This run uses the ASAP7 PDK with modified .lib files. The gates' delay, capacitance and power values were changed, so the results differ from those of the original ASAP7. The other PDK files (.lef, .gds, wire RC) are unchanged.

--- src/rtl/seq_event_logger.sv ---
// Timestamped event logger: stamps each accepted sequence detection into a small FIFO
// drained over valid/ready. Define SEQ_EVENT_LOGGER_IRQ_EN to build the level/overflow irq.
module seq_event_logger #(
    parameter int TS_WIDTH  = 16,
    parameter int CNT_WIDTH = 16,
    parameter int DEPTH     = 8,
    parameter int IRQ_LEVEL = 4
) (
    input  logic                     clk,
    input  logic                     reset_n,
    input  logic                     enable,
    input  logic                     clear,
    input  logic                     sequence_found,
    output logic                     evt_valid,
    input  logic                     evt_ready,
    output logic [TS_WIDTH-1:0]      evt_timestamp,
    output logic [CNT_WIDTH-1:0]     evt_index,
    output logic [$clog2(DEPTH):0]   level,
    output logic                     overflow,
    output logic [CNT_WIDTH-1:0]     drop_count,
    output logic [CNT_WIDTH-1:0]     total_count,
    output logic                     irq
);

    localparam int AW = $clog2(DEPTH);
    localparam int LW = AW + 1;

    if (DEPTH < 2 || (1 << AW) != DEPTH || IRQ_LEVEL < 1 || IRQ_LEVEL > DEPTH) begin : g_bad_params
        $error("seq_event_logger: DEPTH must be a power of two >= 2 and IRQ_LEVEL in 1..DEPTH");
    end

    logic [AW:0]          wptr;
    logic [AW:0]          rptr;
    logic [TS_WIDTH-1:0]  ts;
    logic [TS_WIDTH-1:0]  ts_mem  [DEPTH];
    logic [CNT_WIDTH-1:0] idx_mem [DEPTH];
    logic                 empty;
    logic                 full;
    logic                 detect;
    logic                 pop;
    logic                 push;

    assign empty  = (wptr == rptr);
    assign full   = (wptr[AW] != rptr[AW]) && (wptr[AW-1:0] == rptr[AW-1:0]);
    assign detect = sequence_found && enable && !clear;
    assign pop    = !empty && evt_ready && !clear;
    // A pop in the same cycle frees the slot, so a full FIFO still accepts the push.
    assign push   = detect && (!full || pop);

    assign evt_valid = !empty;
    assign level     = wptr - rptr;

    // Storage is not reset, so mask the head while empty to keep outputs at 0 after reset.
    assign evt_timestamp = empty ? '0 : ts_mem[rptr[AW-1:0]];
    assign evt_index     = empty ? '0 : idx_mem[rptr[AW-1:0]];

    always_ff @(posedge clk or negedge reset_n) begin
        // NOTE: state registers use non-blocking assignments so every update sees pre-edge values.
        if (!reset_n) begin
            wptr        <= '0;
            rptr        <= '0;
            ts          <= '0;
            total_count <= '0;
            drop_count  <= '0;
            overflow    <= 1'b0;
        end else if (clear) begin
            wptr        <= '0;
            rptr        <= '0;
            ts          <= '0;
            total_count <= '0;
            drop_count  <= '0;
            overflow    <= 1'b0;
        end else begin
            ts <= ts + 1'b1;
            if (pop) begin
                rptr <= rptr + 1'b1;
            end
            if (push) begin
                wptr <= wptr + 1'b1;
            end
            if (detect) begin
                total_count <= total_count + 1'b1;
                if (!push) begin
                    overflow <= 1'b1;
                    if (drop_count != '1) begin
                        drop_count <= drop_count + 1'b1;
                    end
                end
            end
        end
    end

    // NOTE: the entry array has no reset; its contents are never observed while empty.
    always_ff @(posedge clk) begin
        if (push) begin
            ts_mem[wptr[AW-1:0]]  <= ts;
            idx_mem[wptr[AW-1:0]] <= total_count;
        end
    end

`ifdef SEQ_EVENT_LOGGER_IRQ_EN
    logic irq_q;

    always_ff @(posedge clk or negedge reset_n) begin
        if (!reset_n) begin
            irq_q <= 1'b0;
        end else if (clear) begin
            irq_q <= 1'b0;
        end else begin
            irq_q <= (level >= LW'(IRQ_LEVEL)) || overflow;
        end
    end

    assign irq = irq_q;
`else
    assign irq = 1'b0;
`endif

endmodule
--- config.mk ---
export PLATFORM = asap7
export DESIGN_NAME = seq_event_logger
export DESIGN_NICKNAME = d
export VERILOG_FILES = /design/src/rtl/seq_event_logger.sv
export SDC_FILE = /design/constraint.sdc
export NUM_CORES = 1
export LEC_CHECK = 0
export BUFFER_PORTS_ARGS = -buffer_cell BUFx2_ASAP7_75t_R
export CAP_MARGIN = 40
export CORE_ASPECT_RATIO = 0.7
export CORE_MARGIN = 3
export CORE_UTILIZATION = 48
export CORNER = TC
export CTS_BUF_LIST = BUFx4_ASAP7_75t_R BUFx8_ASAP7_75t_R
export CTS_CLUSTER_SIZE = 8
export DETAILED_ROUTE_END_ITERATION = 16
export GPL_ROUTABILITY_DRIVEN = 0
export PLACE_DENSITY = 0.67
export SLEW_MARGIN = 20
export SYNTH_ARGS = -nofsm -noshare
export SYNTH_HDL_FRONTEND = slang
export SYNTH_SLANG_ARGS = --single-unit
export TC_NLDM_LIB_FILES = /design/modified/asap7sc7p5t_AO_RVT_TT_nldm_211120.lib /design/modified/asap7sc7p5t_INVBUF_RVT_TT_nldm_220122.lib /design/modified/asap7sc7p5t_OA_RVT_TT_nldm_211120.lib /design/modified/asap7sc7p5t_SIMPLE_RVT_TT_nldm_211120.lib /design/modified/asap7sc7p5t_SEQ_RVT_TT_nldm_220123.lib
--- constraint.sdc ---
# times in ps, capacitances in fF
create_clock -name clk -period 923 [get_ports clk]
set_clock_uncertainty 15 [all_clocks]
set_input_delay 92.3 -clock clk [delete_from_list [all_inputs] [get_ports clk]]
set_output_delay 92.3 -clock clk [all_outputs]
set_load 5 [all_outputs]
--- asap7_excerpts/config.mk ---
# Excerpt of asap7/config.mk
# A value set with ?= is a default, which the design's own settings replace.
export DONT_USE_CELLS          = *x1p*_ASAP7* *xp*_ASAP7*
export DONT_USE_CELLS          += SDF* ICG*
export PLACE_DENSITY ?= 0.60
export MIN_ROUTING_LAYER       ?= M2
export MIN_CLK_ROUTING_LAYER   ?= M4
export MAX_ROUTING_LAYER       ?= M7
--- asap7_excerpts/tech.lef ---
# Excerpt of asap7/lef/asap7_tech_1x_201209.lef
LAYER M2
  TYPE ROUTING ;
  DIRECTION HORIZONTAL ;
  WIDTH 0.018 ;
  PITCH 0.045 0.036 ;
END M2
LAYER M3
  TYPE ROUTING ;
  DIRECTION VERTICAL ;
  PITCH 0.036 ;
  WIDTH 0.018 ;
END M3
LAYER M4
  TYPE ROUTING ;
  DIRECTION HORIZONTAL ;
  PITCH 0.048 ;
  WIDTH 0.024 ;
END M4
LAYER M5
  TYPE ROUTING ;
  DIRECTION VERTICAL ;
  PITCH 0.048 ;
  WIDTH 0.024 ;
END M5
LAYER M6
  TYPE ROUTING ;
  DIRECTION HORIZONTAL ;
  PITCH 0.064 ;
  WIDTH 0.032 ;
END M6
LAYER M7
  TYPE ROUTING ;
  DIRECTION VERTICAL ;
  PITCH 0.064 ;
  WIDTH 0.032 ;
  TYPE ROUTING ;
  DIRECTION VERTICAL ;
END M7
# Excerpt of asap7/lef/asap7sc7p5t_28_R_1x_220121a.lef
SITE asap7sc7p5t
  CLASS CORE ;
  SIZE 0.054 BY 0.270 ;
END asap7sc7p5t
--- asap7_excerpts/setRC.tcl ---
# Excerpt of asap7/setRC.tcl
# kohm/um and fF/um, for estimates until the routed wires are extracted.
set_layer_rc -layer M2 -resistance 4.62311E-02 -capacitance 1.84542E-01
set_layer_rc -layer M3 -resistance 3.63251E-02 -capacitance 1.53955E-01
set_layer_rc -layer M4 -resistance 2.03083E-02 -capacitance 1.89434E-01
set_layer_rc -layer M5 -resistance 1.93005E-02 -capacitance 1.71593E-01
set_layer_rc -layer M6 -resistance 1.18619E-02 -capacitance 1.76146E-01
set_layer_rc -layer M7 -resistance 1.25311E-02 -capacitance 1.47030E-01
set_wire_rc -signal -resistance 3.23151E-02 -capacitance 1.73323E-01
set_wire_rc -clock -resistance 5.13971E-02 -capacitance 1.44549E-01
--- asap7_excerpts/modified/cells.lib ---
/* modified .lib: these are not the original PDK's values */
/* Excerpt of the modified library that the flow read. It holds, for a selection of cell families,
   the type with the most total area after synthesis. It also covers part of the worst setup path
   after layout. Delay tables are given for some arcs of that path, cut to the rows and columns near
   its slews and loads. Of an arc's conditions, only those that set its delay on the path are kept.
   Further tables are examples, with their first few index points only. Units and nominal
   conditions, the same in each file, are given once. Other cells, attributes and tables are
   omitted. */
/* /design/modified/asap7sc7p5t_AO_RVT_TT_nldm_211120.lib (modified) */
library (asap7sc7p5t_AO_RVT_TT_nldm_211120) {
  delay_model : table_lookup;
  capacitive_load_unit (1,ff);
  leakage_power_unit : "1pW";
  time_unit : "1ps";
  voltage_unit : "1V";
  input_threshold_pct_fall : 50;
  input_threshold_pct_rise : 50;
  nom_voltage : 0.7;
  output_threshold_pct_fall : 50;
  output_threshold_pct_rise : 50;
  slew_lower_threshold_pct_fall : 10;
  slew_lower_threshold_pct_rise : 10;
  slew_upper_threshold_pct_fall : 90;
  slew_upper_threshold_pct_rise : 90;
  lu_table_template (delay_template_7x7_x1) {
    variable_1 : input_net_transition;
    variable_2 : total_output_net_capacitance;
  }
  cell (AOI21x1_ASAP7_75t_R) {
    area : 0.11664;
    leakage_power () {
      value : 78.7146;
    }
    pin (Y) {
      direction : output;
      function : "(!A1 * !B) + (!A2 * !B)";
      timing () {
        related_pin : "A1";
        timing_sense : negative_unate;
        timing_type : combinational;
        cell_rise (delay_template_7x7_x1) {
          index_1 ("5, 10");
          index_2 ("0.36, 0.72, 1.44");
          values ( \
            "9.45759, 11.2263, 14.6248", \
            "10.9012, 12.6531, 16.0719" \
          );
        }
      }
    }
    pin (A1) {
      direction : input;
      capacitance : 0.923392;
      rise_capacitance : 0.912029;
      fall_capacitance : 0.923392;
    }
    pin (A2) {
      direction : input;
      capacitance : 0.79953;
      rise_capacitance : 0.79953;
      fall_capacitance : 0.798846;
    }
    pin (B) {
      direction : input;
      capacitance : 0.941527;
      rise_capacitance : 0.941527;
      fall_capacitance : 0.939892;
    }
  }
}
/* /design/modified/asap7sc7p5t_INVBUF_RVT_TT_nldm_220122.lib (modified) */
library (asap7sc7p5t_INVBUF_RVT_TT_nldm_211120) {
  lu_table_template (delay_template_7x7_x1) {
    variable_1 : input_net_transition;
    variable_2 : total_output_net_capacitance;
  }
  cell (BUFx10_ASAP7_75t_R) {
    area : 0.20412;
    pin (Y) {
      direction : output;
      function : "A";
      timing () {
        related_pin : "A";
        timing_sense : positive_unate;
        timing_type : combinational;
        cell_rise (delay_template_7x7_x1) {
          index_1 ("80, 160, 320");
          index_2 ("92.16, 184.32");
          values ( \
            "88.0495, 131.026", \
            "102.203, 145.36", \
            "120.661, 163.343" \
          );
        }
      }
    }
    pin (A) {
      direction : input;
      capacitance : 1.25522;
      rise_capacitance : 1.25522;
      fall_capacitance : 1.255;
    }
  }
  cell (BUFx2_ASAP7_75t_R) {
    area : 0.0729;
    leakage_power () {
      value : 122.783;
    }
    pin (Y) {
      direction : output;
      function : "A";
    }
    pin (A) {
      direction : input;
      capacitance : 0.55565;
      rise_capacitance : 0.55565;
      fall_capacitance : 0.555599;
    }
  }
  cell (INVx1_ASAP7_75t_R) {
    area : 0.04374;
    leakage_power () {
      value : 30.6953;
    }
    pin (Y) {
      direction : output;
      function : "!A";
      timing () {
        related_pin : "A";
        timing_sense : negative_unate;
        timing_type : combinational;
        cell_rise (delay_template_7x7_x1) {
          index_1 ("5, 10, 20");
          index_2 ("0.72, 1.44");
          values ( \
            "6.69994, 9.54601", \
            "8.43838, 11.2674", \
            "11.2454, 14.8105" \
          );
        }
      }
    }
    pin (A) {
      direction : input;
      capacitance : 0.719116;
      rise_capacitance : 0.719116;
      fall_capacitance : 0.718791;
    }
  }
}
/* /design/modified/asap7sc7p5t_OA_RVT_TT_nldm_211120.lib (modified) */
library (asap7sc7p5t_OA_RVT_TT_nldm_211120) {
  lu_table_template (delay_template_7x7_x1) {
    variable_1 : input_net_transition;
    variable_2 : total_output_net_capacitance;
  }
  power_lut_template (power_template_7x7_x1) {
    variable_1 : input_transition_time;
    variable_2 : total_output_net_capacitance;
  }
  cell (OA211x2_ASAP7_75t_R) {
    area : 0.11664;
    pin (Y) {
      direction : output;
      function : "(A1 * B * C) + (A2 * B * C)";
      timing () {
        related_pin : "B";
        timing_sense : positive_unate;
        timing_type : combinational;
        when : "(A1 * A2 * C)";
        cell_fall (delay_template_7x7_x1) {
          index_1 ("10, 20, 40");
          index_2 ("1.44, 2.88");
          values ( \
            "31.6784, 35.1552", \
            "34.5168, 37.9767", \
            "41.0459, 44.4601" \
          );
        }
      }
    }
    pin (A1) {
      direction : input;
      capacitance : 0.449045;
      rise_capacitance : 0.444473;
      fall_capacitance : 0.449045;
    }
    pin (A2) {
      direction : input;
      capacitance : 0.475555;
      rise_capacitance : 0.475319;
      fall_capacitance : 0.475555;
    }
    pin (B) {
      direction : input;
      capacitance : 0.362307;
      rise_capacitance : 0.362307;
      fall_capacitance : 0.356545;
    }
    pin (C) {
      direction : input;
      capacitance : 0.372098;
      rise_capacitance : 0.372098;
      fall_capacitance : 0.364188;
    }
  }
  cell (OA21x2_ASAP7_75t_R) {
    area : 0.10206;
    leakage_power () {
      value : 206.274;
    }
    pin (Y) {
      direction : output;
      function : "(A1 * B) + (A2 * B)";
      internal_power () {
        related_pin : "B";
        when : "(!A1 * A2)";
        rise_power (power_template_7x7_x1) {
          index_1 ("5, 10, 20");
          index_2 ("1.44, 2.88, 5.76");
          values ( \
            "0.173348, 0.181725, 0.190224", \
            "0.169653, 0.177777, 0.186493", \
            "0.165476, 0.169238, 0.178704" \
          );
        }
      }
    }
    pin (A1) {
      direction : input;
      capacitance : 0.510309;
      rise_capacitance : 0.503373;
      fall_capacitance : 0.510309;
    }
    pin (A2) {
      direction : input;
      capacitance : 0.5381;
      rise_capacitance : 0.53721;
      fall_capacitance : 0.5381;
    }
    pin (B) {
      direction : input;
      capacitance : 0.526842;
      rise_capacitance : 0.526842;
      fall_capacitance : 0.519902;
    }
  }
}
/* /design/modified/asap7sc7p5t_SIMPLE_RVT_TT_nldm_211120.lib (modified) */
library (asap7sc7p5t_SIMPLE_RVT_TT_nldm_211120) {
  lu_table_template (delay_template_7x7_x1) {
    variable_1 : input_net_transition;
    variable_2 : total_output_net_capacitance;
  }
  power_lut_template (power_template_7x7_x1) {
    variable_1 : input_transition_time;
    variable_2 : total_output_net_capacitance;
  }
  cell (AND2x2_ASAP7_75t_R) {
    area : 0.08748;
    leakage_power () {
      value : 194.722;
    }
    pin (Y) {
      direction : output;
      function : "(A * B)";
    }
    pin (A) {
      direction : input;
      capacitance : 0.372161;
      rise_capacitance : 0.372161;
      fall_capacitance : 0.361979;
    }
    pin (B) {
      direction : input;
      capacitance : 0.405268;
      rise_capacitance : 0.405039;
      fall_capacitance : 0.405268;
    }
  }
  cell (AND3x1_ASAP7_75t_R) {
    area : 0.08748;
    pin (Y) {
      direction : output;
      function : "(A * B * C)";
      timing () {
        related_pin : "B";
        timing_sense : positive_unate;
        timing_type : combinational;
        cell_fall (delay_template_7x7_x1) {
          index_1 ("20, 40");
          index_2 ("0.72, 1.44");
          values ( \
            "22.1293, 25.1311", \
            "27.8507, 30.9628" \
          );
        }
      }
    }
    pin (A) {
      direction : input;
      capacitance : 0.454111;
      rise_capacitance : 0.453609;
      fall_capacitance : 0.454111;
    }
    pin (B) {
      direction : input;
      capacitance : 0.425822;
      rise_capacitance : 0.425822;
      fall_capacitance : 0.416648;
    }
    pin (C) {
      direction : input;
      capacitance : 0.425263;
      rise_capacitance : 0.425263;
      fall_capacitance : 0.415243;
    }
  }
  cell (FAx1_ASAP7_75t_R) {
    area : 0.20412;
    leakage_power () {
      value : 227.042;
    }
    pin (CON) {
      direction : output;
      function : "(!A * !B) + (!A * !CI) + (!B * !CI)";
      timing () {
        related_pin : "A";
        timing_sense : negative_unate;
        timing_type : combinational;
        cell_rise (delay_template_7x7_x1) {
          index_1 ("5, 10");
          index_2 ("0.72, 1.44");
          values ( \
            "31.8641, 41.2112", \
            "34.5182, 43.9546" \
          );
        }
      }
    }
    pin (SN) {
      direction : output;
      function : "(A * B * !CI) + (A * !B * CI) + (!A * B * CI) + (!A * !B * !CI)";
    }
    pin (A) {
      direction : input;
      capacitance : 2.17408;
      rise_capacitance : 2.16972;
      fall_capacitance : 2.17408;
    }
    pin (B) {
      direction : input;
      capacitance : 2.37608;
      rise_capacitance : 2.37507;
      fall_capacitance : 2.37608;
    }
    pin (CI) {
      direction : input;
      capacitance : 1.77841;
      rise_capacitance : 1.77584;
      fall_capacitance : 1.77841;
    }
  }
  cell (NAND2x1_ASAP7_75t_R) {
    area : 0.08748;
    leakage_power () {
      value : 74.8131;
    }
    pin (Y) {
      direction : output;
      function : "(!A) + (!B)";
      timing () {
        related_pin : "B";
        timing_sense : negative_unate;
        timing_type : combinational;
        cell_fall (delay_template_7x7_x1) {
          index_1 ("160, 320");
          index_2 ("0.72, 1.44");
          values ( \
            "17.9213, 24.7572", \
            "20.0906, 29.5292" \
          );
        }
      }
      internal_power () {
        related_pin : "B";
        rise_power (power_template_7x7_x1) {
          index_1 ("5, 10, 20");
          index_2 ("0.72, 1.44, 2.88");
          values ( \
            "0.20359, 0.211688, 0.218248", \
            "0.19558, 0.201926, 0.209265", \
            "0.187657, 0.192485, 0.199798" \
          );
        }
      }
    }
    pin (A) {
      direction : input;
      capacitance : 1.01989;
      rise_capacitance : 1.01989;
      fall_capacitance : 0.98259;
    }
    pin (B) {
      direction : input;
      capacitance : 1.02004;
      rise_capacitance : 1.01851;
      fall_capacitance : 1.02004;
    }
  }
  cell (NOR2x1_ASAP7_75t_R) {
    area : 0.08748;
    leakage_power () {
      value : 64.009;
    }
    pin (Y) {
      direction : output;
      function : "(!A * !B)";
      timing () {
        related_pin : "A";
        timing_sense : negative_unate;
        timing_type : combinational;
        cell_rise (delay_template_7x7_x1) {
          index_1 ("5, 10");
          index_2 ("0.72, 1.44, 2.88");
          values ( \
            "9.21118, 11.9957, 17.4812", \
            "10.7035, 13.51, 19.024" \
          );
        }
      }
    }
    pin (A) {
      direction : input;
      capacitance : 0.991346;
      rise_capacitance : 0.954106;
      fall_capacitance : 0.991346;
    }
    pin (B) {
      direction : input;
      capacitance : 1.00701;
      rise_capacitance : 1.00701;
      fall_capacitance : 1.00456;
    }
  }
  cell (OR3x1_ASAP7_75t_R) {
    area : 0.08748;
    leakage_power () {
      value : 113.604;
    }
    pin (Y) {
      direction : output;
      function : "(A) + (B) + (C)";
      timing () {
        related_pin : "B";
        timing_sense : positive_unate;
        timing_type : combinational;
        cell_fall (delay_template_7x7_x1) {
          index_1 ("5, 10, 20");
          index_2 ("0.72, 1.44");
          values ( \
            "31.819, 35.9939", \
            "33.1419, 37.3012", \
            "35.9207, 40.0817" \
          );
        }
      }
    }
    pin (A) {
      direction : input;
      capacitance : 0.668405;
      rise_capacitance : 0.668405;
      fall_capacitance : 0.666036;
    }
    pin (B) {
      direction : input;
      capacitance : 0.62496;
      rise_capacitance : 0.61217;
      fall_capacitance : 0.62496;
    }
    pin (C) {
      direction : input;
      capacitance : 0.625283;
      rise_capacitance : 0.611299;
      fall_capacitance : 0.625283;
    }
  }
  cell (TIEHIx1_ASAP7_75t_R) {
    area : 0.04374;
    leakage_power () {
      value : 0.561173;
    }
    pin (H) {
      direction : output;
      function : "1";
    }
  }
  cell (XNOR2x2_ASAP7_75t_R) {
    area : 0.16038;
    leakage_power () {
      value : 267.287;
    }
    pin (Y) {
      direction : output;
      function : "(A * B) + (!A * !B)";
      timing () {
        related_pin : "A";
        timing_sense : positive_unate;
        timing_type : combinational;
        when : "B";
        cell_rise (delay_template_7x7_x1) {
          index_1 ("5, 10, 20");
          index_2 ("1.44, 2.88, 5.76");
          values ( \
            "31.9521, 37.3444, 46.6048", \
            "33.6367, 39.0284, 48.2907", \
            "36.917, 42.2908, 51.5186" \
          );
        }
      }
    }
    pin (A) {
      direction : input;
      capacitance : 0.87539;
      rise_capacitance : 0.871554;
      fall_capacitance : 0.87539;
    }
    pin (B) {
      direction : input;
      capacitance : 0.846313;
      rise_capacitance : 0.846313;
      fall_capacitance : 0.752193;
    }
  }
}
/* /design/modified/asap7sc7p5t_SEQ_RVT_TT_nldm_220123.lib (modified) */
library (asap7sc7p5t_SEQ_RVT_TT_nldm_220123) {
  lu_table_template (delay_template_7x7) {
    variable_1 : input_net_transition;
    variable_2 : total_output_net_capacitance;
  }
  power_lut_template (passive_power_template_7x1) {
    variable_1 : input_transition_time;
  }
  cell (DFFASRHQNx1_ASAP7_75t_R) {
    area : 0.37908;
    pin (QN) {
      direction : output;
      function : "IQN";
      timing () {
        related_pin : "CLK";
        timing_sense : non_unate;
        timing_type : rising_edge;
        cell_rise (delay_template_7x7) {
          index_1 ("5, 10, 20, 40");
          index_2 ("2.88, 5.76, 11.52");
          values ( \
            "57.2014, 69.6157, 90.9806", \
            "58.7228, 71.1378, 92.503", \
            "61.6826, 74.0934, 95.4765", \
            "66.5878, 79.0021, 100.364" \
          );
        }
      }
    }
    pin (CLK) {
      direction : input;
      capacitance : 0.416609;
      rise_capacitance : 0.416609;
      fall_capacitance : 0.414986;
    }
    pin (D) {
      direction : input;
      capacitance : 0.505511;
      rise_capacitance : 0.505511;
      fall_capacitance : 0.50288;
    }
    pin (RESETN) {
      direction : input;
      capacitance : 0.665811;
      rise_capacitance : 0.665811;
      fall_capacitance : 0.663592;
    }
    pin (SETN) {
      direction : input;
      capacitance : 0.971505;
      rise_capacitance : 0.969516;
      fall_capacitance : 0.971505;
    }
    ff (IQN,IQNN) {
      clear : "!SETN";
      clocked_on : "CLK";
      next_state : "!D";
      preset : "!RESETN";
    }
  }
  cell (DFFHQNx1_ASAP7_75t_R) {
    area : 0.2916;
    leakage_power () {
      value : 149.329;
    }
    pin (QN) {
      direction : output;
      function : "IQN";
    }
    pin (CLK) {
      direction : input;
      capacitance : 0.427262;
      rise_capacitance : 0.42702;
      fall_capacitance : 0.427262;
      internal_power () {
        when : "(!D * !QN)";
        fall_power (passive_power_template_7x1) {
          index_1 ("5, 10");
          values ( \
            "0.436116, 0.433508" \
          );
        }
      }
    }
    pin (D) {
      direction : input;
      capacitance : 0.50294;
      rise_capacitance : 0.50294;
      fall_capacitance : 0.500135;
    }
    ff (IQN,IQNN) {
      clocked_on : "CLK";
      next_state : "!D";
    }
  }
}
(results with the modified .lib)
The excerpt's cells in the synthesized netlist
{"lib_cell": "DFFHQNx1", "n": 256, "area_um2": 74.650}
{"lib_cell": "NAND2x1", "n": 307, "area_um2": 26.856}
{"lib_cell": "DFFASRHQNx1", "n": 57, "area_um2": 21.608}
{"lib_cell": "OA21x2", "n": 199, "area_um2": 20.310}
{"lib_cell": "OA211x2", "n": 130, "area_um2": 15.163}
{"lib_cell": "AOI21x1", "n": 86, "area_um2": 10.031}
{"lib_cell": "OR3x1", "n": 99, "area_um2": 8.661}
{"lib_cell": "BUFx2", "n": 117, "area_um2": 8.529}
{"lib_cell": "INVx1", "n": 174, "area_um2": 7.611}
{"lib_cell": "AND2x2", "n": 83, "area_um2": 7.261}
{"lib_cell": "AND3x1", "n": 60, "area_um2": 5.249}
{"lib_cell": "XNOR2x2", "n": 13, "area_um2": 2.085}
{"lib_cell": "NOR2x1", "n": 8, "area_um2": 0.700}
{"lib_cell": "FAx1", "n": 2, "area_um2": 0.408}
{"lib_cell": "TIEHIx1", "n": 1, "area_um2": 0.044}
{"lib_cell": "other types (22)", "n": 136, "area_um2": 15.222}
{"lib_cell": "total", "n": 1728, "area_um2": 224.386}

Slew, load and delay along the final worst setup path
With extracted wires. A load is pins plus wire; the timer also models wire resistance, so a delay can differ from the table's value at that load.
{"block": "layout_path_start", "path_type": "register to output", "launch_clock_arrival_ps": 97.4}
{"lib_cell": "DFFASRHQNx1", "pins": "CLK->QN", "edges": "rise->rise", "input_wire_delay_ps": 0.0, "input_transition_ps": 15.5, "fanout": 3, "load_cap_fF": 3.11, "arc_delay_ps": 61.2, "t_out_ps": 158.6}
{"lib_cell": "BUFx6f", "pins": "A->Y", "edges": "rise->rise", "input_wire_delay_ps": 0.2, "input_transition_ps": 36.8, "fanout": 113, "load_cap_fF": 100.80, "arc_delay_ps": 77.4, "t_out_ps": 236.3}
{"lib_cell": "BUFx10", "pins": "A->Y", "edges": "rise->rise", "input_wire_delay_ps": 11.3, "input_transition_ps": 201.1, "fanout": 146, "load_cap_fF": 129.47, "arc_delay_ps": 86.8, "t_out_ps": 334.3}
{"lib_cell": "NAND2x1", "pins": "B->Y", "edges": "rise->fall", "input_wire_delay_ps": 68.0, "input_transition_ps": 255.7, "fanout": 1, "load_cap_fF": 0.54, "arc_delay_ps": 17.1, "t_out_ps": 419.4}
{"lib_cell": "OA211x2", "pins": "B->Y", "edges": "fall->fall", "input_wire_delay_ps": 0.1, "input_transition_ps": 33.8, "fanout": 1, "load_cap_fF": 0.86, "arc_delay_ps": 37.6, "t_out_ps": 457.1}
{"lib_cell": "OR3x1", "pins": "B->Y", "edges": "fall->fall", "input_wire_delay_ps": 0.1, "input_transition_ps": 16.5, "fanout": 1, "load_cap_fF": 1.33, "arc_delay_ps": 38.4, "t_out_ps": 495.5}
{"lib_cell": "AND3x1", "pins": "B->Y", "edges": "fall->fall", "input_wire_delay_ps": 0.3, "input_transition_ps": 21.7, "fanout": 1, "load_cap_fF": 0.63, "arc_delay_ps": 22.2, "t_out_ps": 518.0}
{"lib_cell": "BUFx2", "pins": "A->Y", "edges": "fall->fall", "input_wire_delay_ps": 0.0, "input_transition_ps": 11.4, "fanout": 1, "load_cap_fF": 5.35, "arc_delay_ps": 31.3, "t_out_ps": 549.3}
{"block": "layout_path_end", "arrival_ps": 550.4, "required_time_ps": 815.7, "setup_slack_ps": 265.3}

(results with the modified .lib)
==> qor.txt <==
Status - completed
Final Max Tran Viols - 0
Switching pwr - 0.303 mW
Minimum clock period after layout - 658 ps
FF-to-FF path depth - 7
Cell-internal power - 0.617 mW
Final WL - 4660 um
Clk network pwr share - 0.324
CP arrival - 550 ps
Die Y - 24.1 um
Port-buffer cells - 75
# Post-CTS Setup Buffers - 0
CTS resizes - 0
Worst IR drop on VDD - 1.44 mV
Avg WL per Cell - 2.37 um
Setup slack, reg-to-reg - 370 ps
Post-synthesis simple-gate area fraction - 0.239
Largest cells by area after synthesis - DFFHQNx1 (33%), NAND2x1 (12%), DFFASRHQNx1 (9.6%)
Cell Area, Placed - 227 um^2
FF+latch area - 96.3 um^2
Crit Path Max Fanout - 146
Fmax - 1.52 GHz
CTS H-tree lvls - 2
XOR/XNOR Fraction of Synth Area - 0.0159
Sw Share - 0.329
Post-synthesis register bit count - 313
Area share of fa/ha/maj cells after synthesis - 0.00182
Final #Nets - 1784
DR WL M4 - 556 um
Crit. End Element - primary output
Yosys top cell by area - DFFHQNx1
CTS max path bufs - 3
Die ar. - 767 um^2
Final Hold Viols - 0
Initial Util - 0.488
Area occupied by multi-input gates - 108 um^2
Grt ovf - 0
CP startpoint - rptr[0]$_DFFE_PN0P_
Synth top area share - 0.333
Pin slew with the least headroom to its limit - 264 ps
Core Footprint - 460 um^2
Vias - 15100
Reg2reg start - wptr[2]$_DFFE_PN0P_
Root Buffer - BUFx8
Reg2Reg Capture Point - idx_mem[2][5]$_DFFE_PP_
CTS tree - built
Post-Syn Area - 224 um^2
Post-Synthesis Cells - 1728
Setup TNS - 0 ps
CTS hold repair buffers - 0
Cell Rows - 66
Critical path endpoint - evt_timestamp[13]
Drt first pass iters - 4
Area growth syn-to-layout - 6.24%
Fill cells - 2388
Setup violators final - 0
Static Leak - 198 nW
MaxCap Viol Count - 0
Post-route clock period utilization - 0.713
Iteration-0 DRC Markers - 375
Place WS - 348 ps
Sink Count - 313
TritonCTS buffer count - 45
Vias per inst - 7.68
Vias in the first global route - 13200
Register area share after synthesis - 0.429
Relative slew slack - 0.174
M3 wire len - 1980 um
First-pass GRT wire length - 7200 um
Reg clk slew, reported paths - 16 ps
HPWL after detailed placement - 2880 um
Worst min path class - in -> async
DRT M2 WL - 2030 um
Min Hold Slack - 12.8 ps
Largest net degree at the start of global routing - 147
Type of origin of the critical path - flop
Placed insts - 1891
Critical Path RT - 816 ps
Post-Layout Cell Count - 1964
Final Worst Setup Slack - 265 ps
IO Count - 77
Die W - 31.8 um
Complex-gate fraction of the synthesized area - 0.225
Worst skew pair latency - 99 ps
Comb power frac - 0.282
Sequential Power Share - 0.394
Detail Route Antenna Nets - 0
# diodes - 0
DRC - 0
Syn avg cell area - 0.130 um^2
Cell variety after synth - 37
Main combinational cell family by area after synthesis - simple AND/OR/NAND/NOR gates
Crit Path Category - reg -> out
Unrepaired setup endpoints after global routing - false
Fin area - 238 um^2
Power per standard cell area - 3860 mW/mm^2
Layout cell share with drive strength beyond 1 - 0.341
Tot GR Track Use - 0.0716
YS warnings - 1
[metal layers]
metal / part of all wire / up-vias / track usage
M1: - / 5746 / -
M2: 0.44 / 8377 / 0.190
M3: 0.42 / 848 / 0.126
M4: 0.12 / 114 / 0.0228
M5: 0.021 / 0 / 0.0116
M6: 0 / 0 / 0
M7: 0 / - / 0
[sequential cells by signal (all words and copies together) (netlist names)]
signal,count
rptr,4
total_count,16
idx_mem,128
overflow,1
drop_count,16
wptr,4
ts_mem,128
ts,16
[power groups by stage]
| stage | combinational (mW) | sequential (mW) | clock, mW |
|---|---|---|---|
| after global routing | 0.273 | 0.365 | 0.316 |
| final | 0.259 | 0.363 | 0.298 |
| after global placement | 0.257 | 0.371 | 0 |
| after detailed placement | 0.259 | 0.371 | 0 |
| after floorplan | 0.225 | 0.367 | 0 |
| after CTS | 0.260 | 0.363 | 0.302 |
[stage by stage]
stage	total power, mW	util
6_report	0.920	0.518
2_1_floorplan	0.592	-
3_5_place_dp	0.630	0.494
4_1_cts	0.924	0.516
5_1_grt	0.954	0.518
3_3_place_gp	0.628	0.492
[worst max-delay path: stages, from the launching register on]
cell and delay [ps]:
DFFASRHQNx1 61, BUFx6f 77, BUFx10 87, NAND2x1 17, OA211x2 38, OR3x1 38
AND3x1 22, BUFx2 31
[logic make-up after synthesis]
group	after synthesis
flops	313
xor+xnor	22
fa+ha+maj	2
other cells	2
simple gates	601
buf+inv	329
compound gates	459
[worst min-delay path by stage]
stage / depth (start not counted) / slack (ps) / to / startpoint
4_1_cts: 3 / 19 / rptr[1]$_DFFE_PN0P_ / evt_ready
2_1_floorplan: 1 / 34 / ts_mem[2][10]$_DFFE_PP_ / ts_mem[2][10]$_DFFE_PP_
6_report: 2 / 13 / total_count[15]$_DFFE_PN0P_ / reset_n
3_3_place_gp: 1 / 35 / ts_mem[2][0]$_DFFE_PP_ / ts_mem[2][0]$_DFFE_PP_
3_5_place_dp: 1 / 35 / ts_mem[2][1]$_DFFE_PP_ / ts_mem[2][1]$_DFFE_PP_
5_1_grt: 2 / 9 / total_count[15]$_DFFE_PN0P_ / reset_n
[cell usage after synthesis, drive strengths merged]
cell / instances
OR4: 17
AOI211: 3
AO221: 1
AND4: 9
FA: 2
AOI22: 1
INV: 174
NOR3: 1
OA21: 199
AND3: 60
OR5: 10
TIELO: 1
OA211: 130
AND2: 83
AOI21: 86
AO22: 1
AO31: 1
OR3: 99
DFFASRHQN: 57
NAND3: 1
OR2: 5
DFFHQN: 256
AO32: 1
XNOR2: 16
NOR2: 8
AND5: 1
AO21: 21
BUF: 155
OAI21: 15
NAND2: 307
XOR2: 6
TIEHI: 1
[placed cells by master, fill, tap and decap left out, types with 57 or more instances in the layout]
master         n
OA211x2      130
AND2x2        83
DFFHQNx1     256
NAND2x1      307
INVx1        173
BUFx2         75
OR3x1         99
AOI21x1       86
DFFASRHQNx1   57
OA21x2       199
AND3x1        60
TIEHIx1       57
[cell type report]
cell class / instances / share of cell area
multi-input combinational: 1084 / 0.453
sequential: 313 / 0.404
clock buffer: 65 / 0.0416
timing repair buffer: 100 / 0.0372
inverter: 174 / 0.0320
tap: 166 / 0.0203
tie: 58 / 0.0106
clock inverter: 4 / 0.00141
Note: power is estimated with default switching activity, not from simulation.
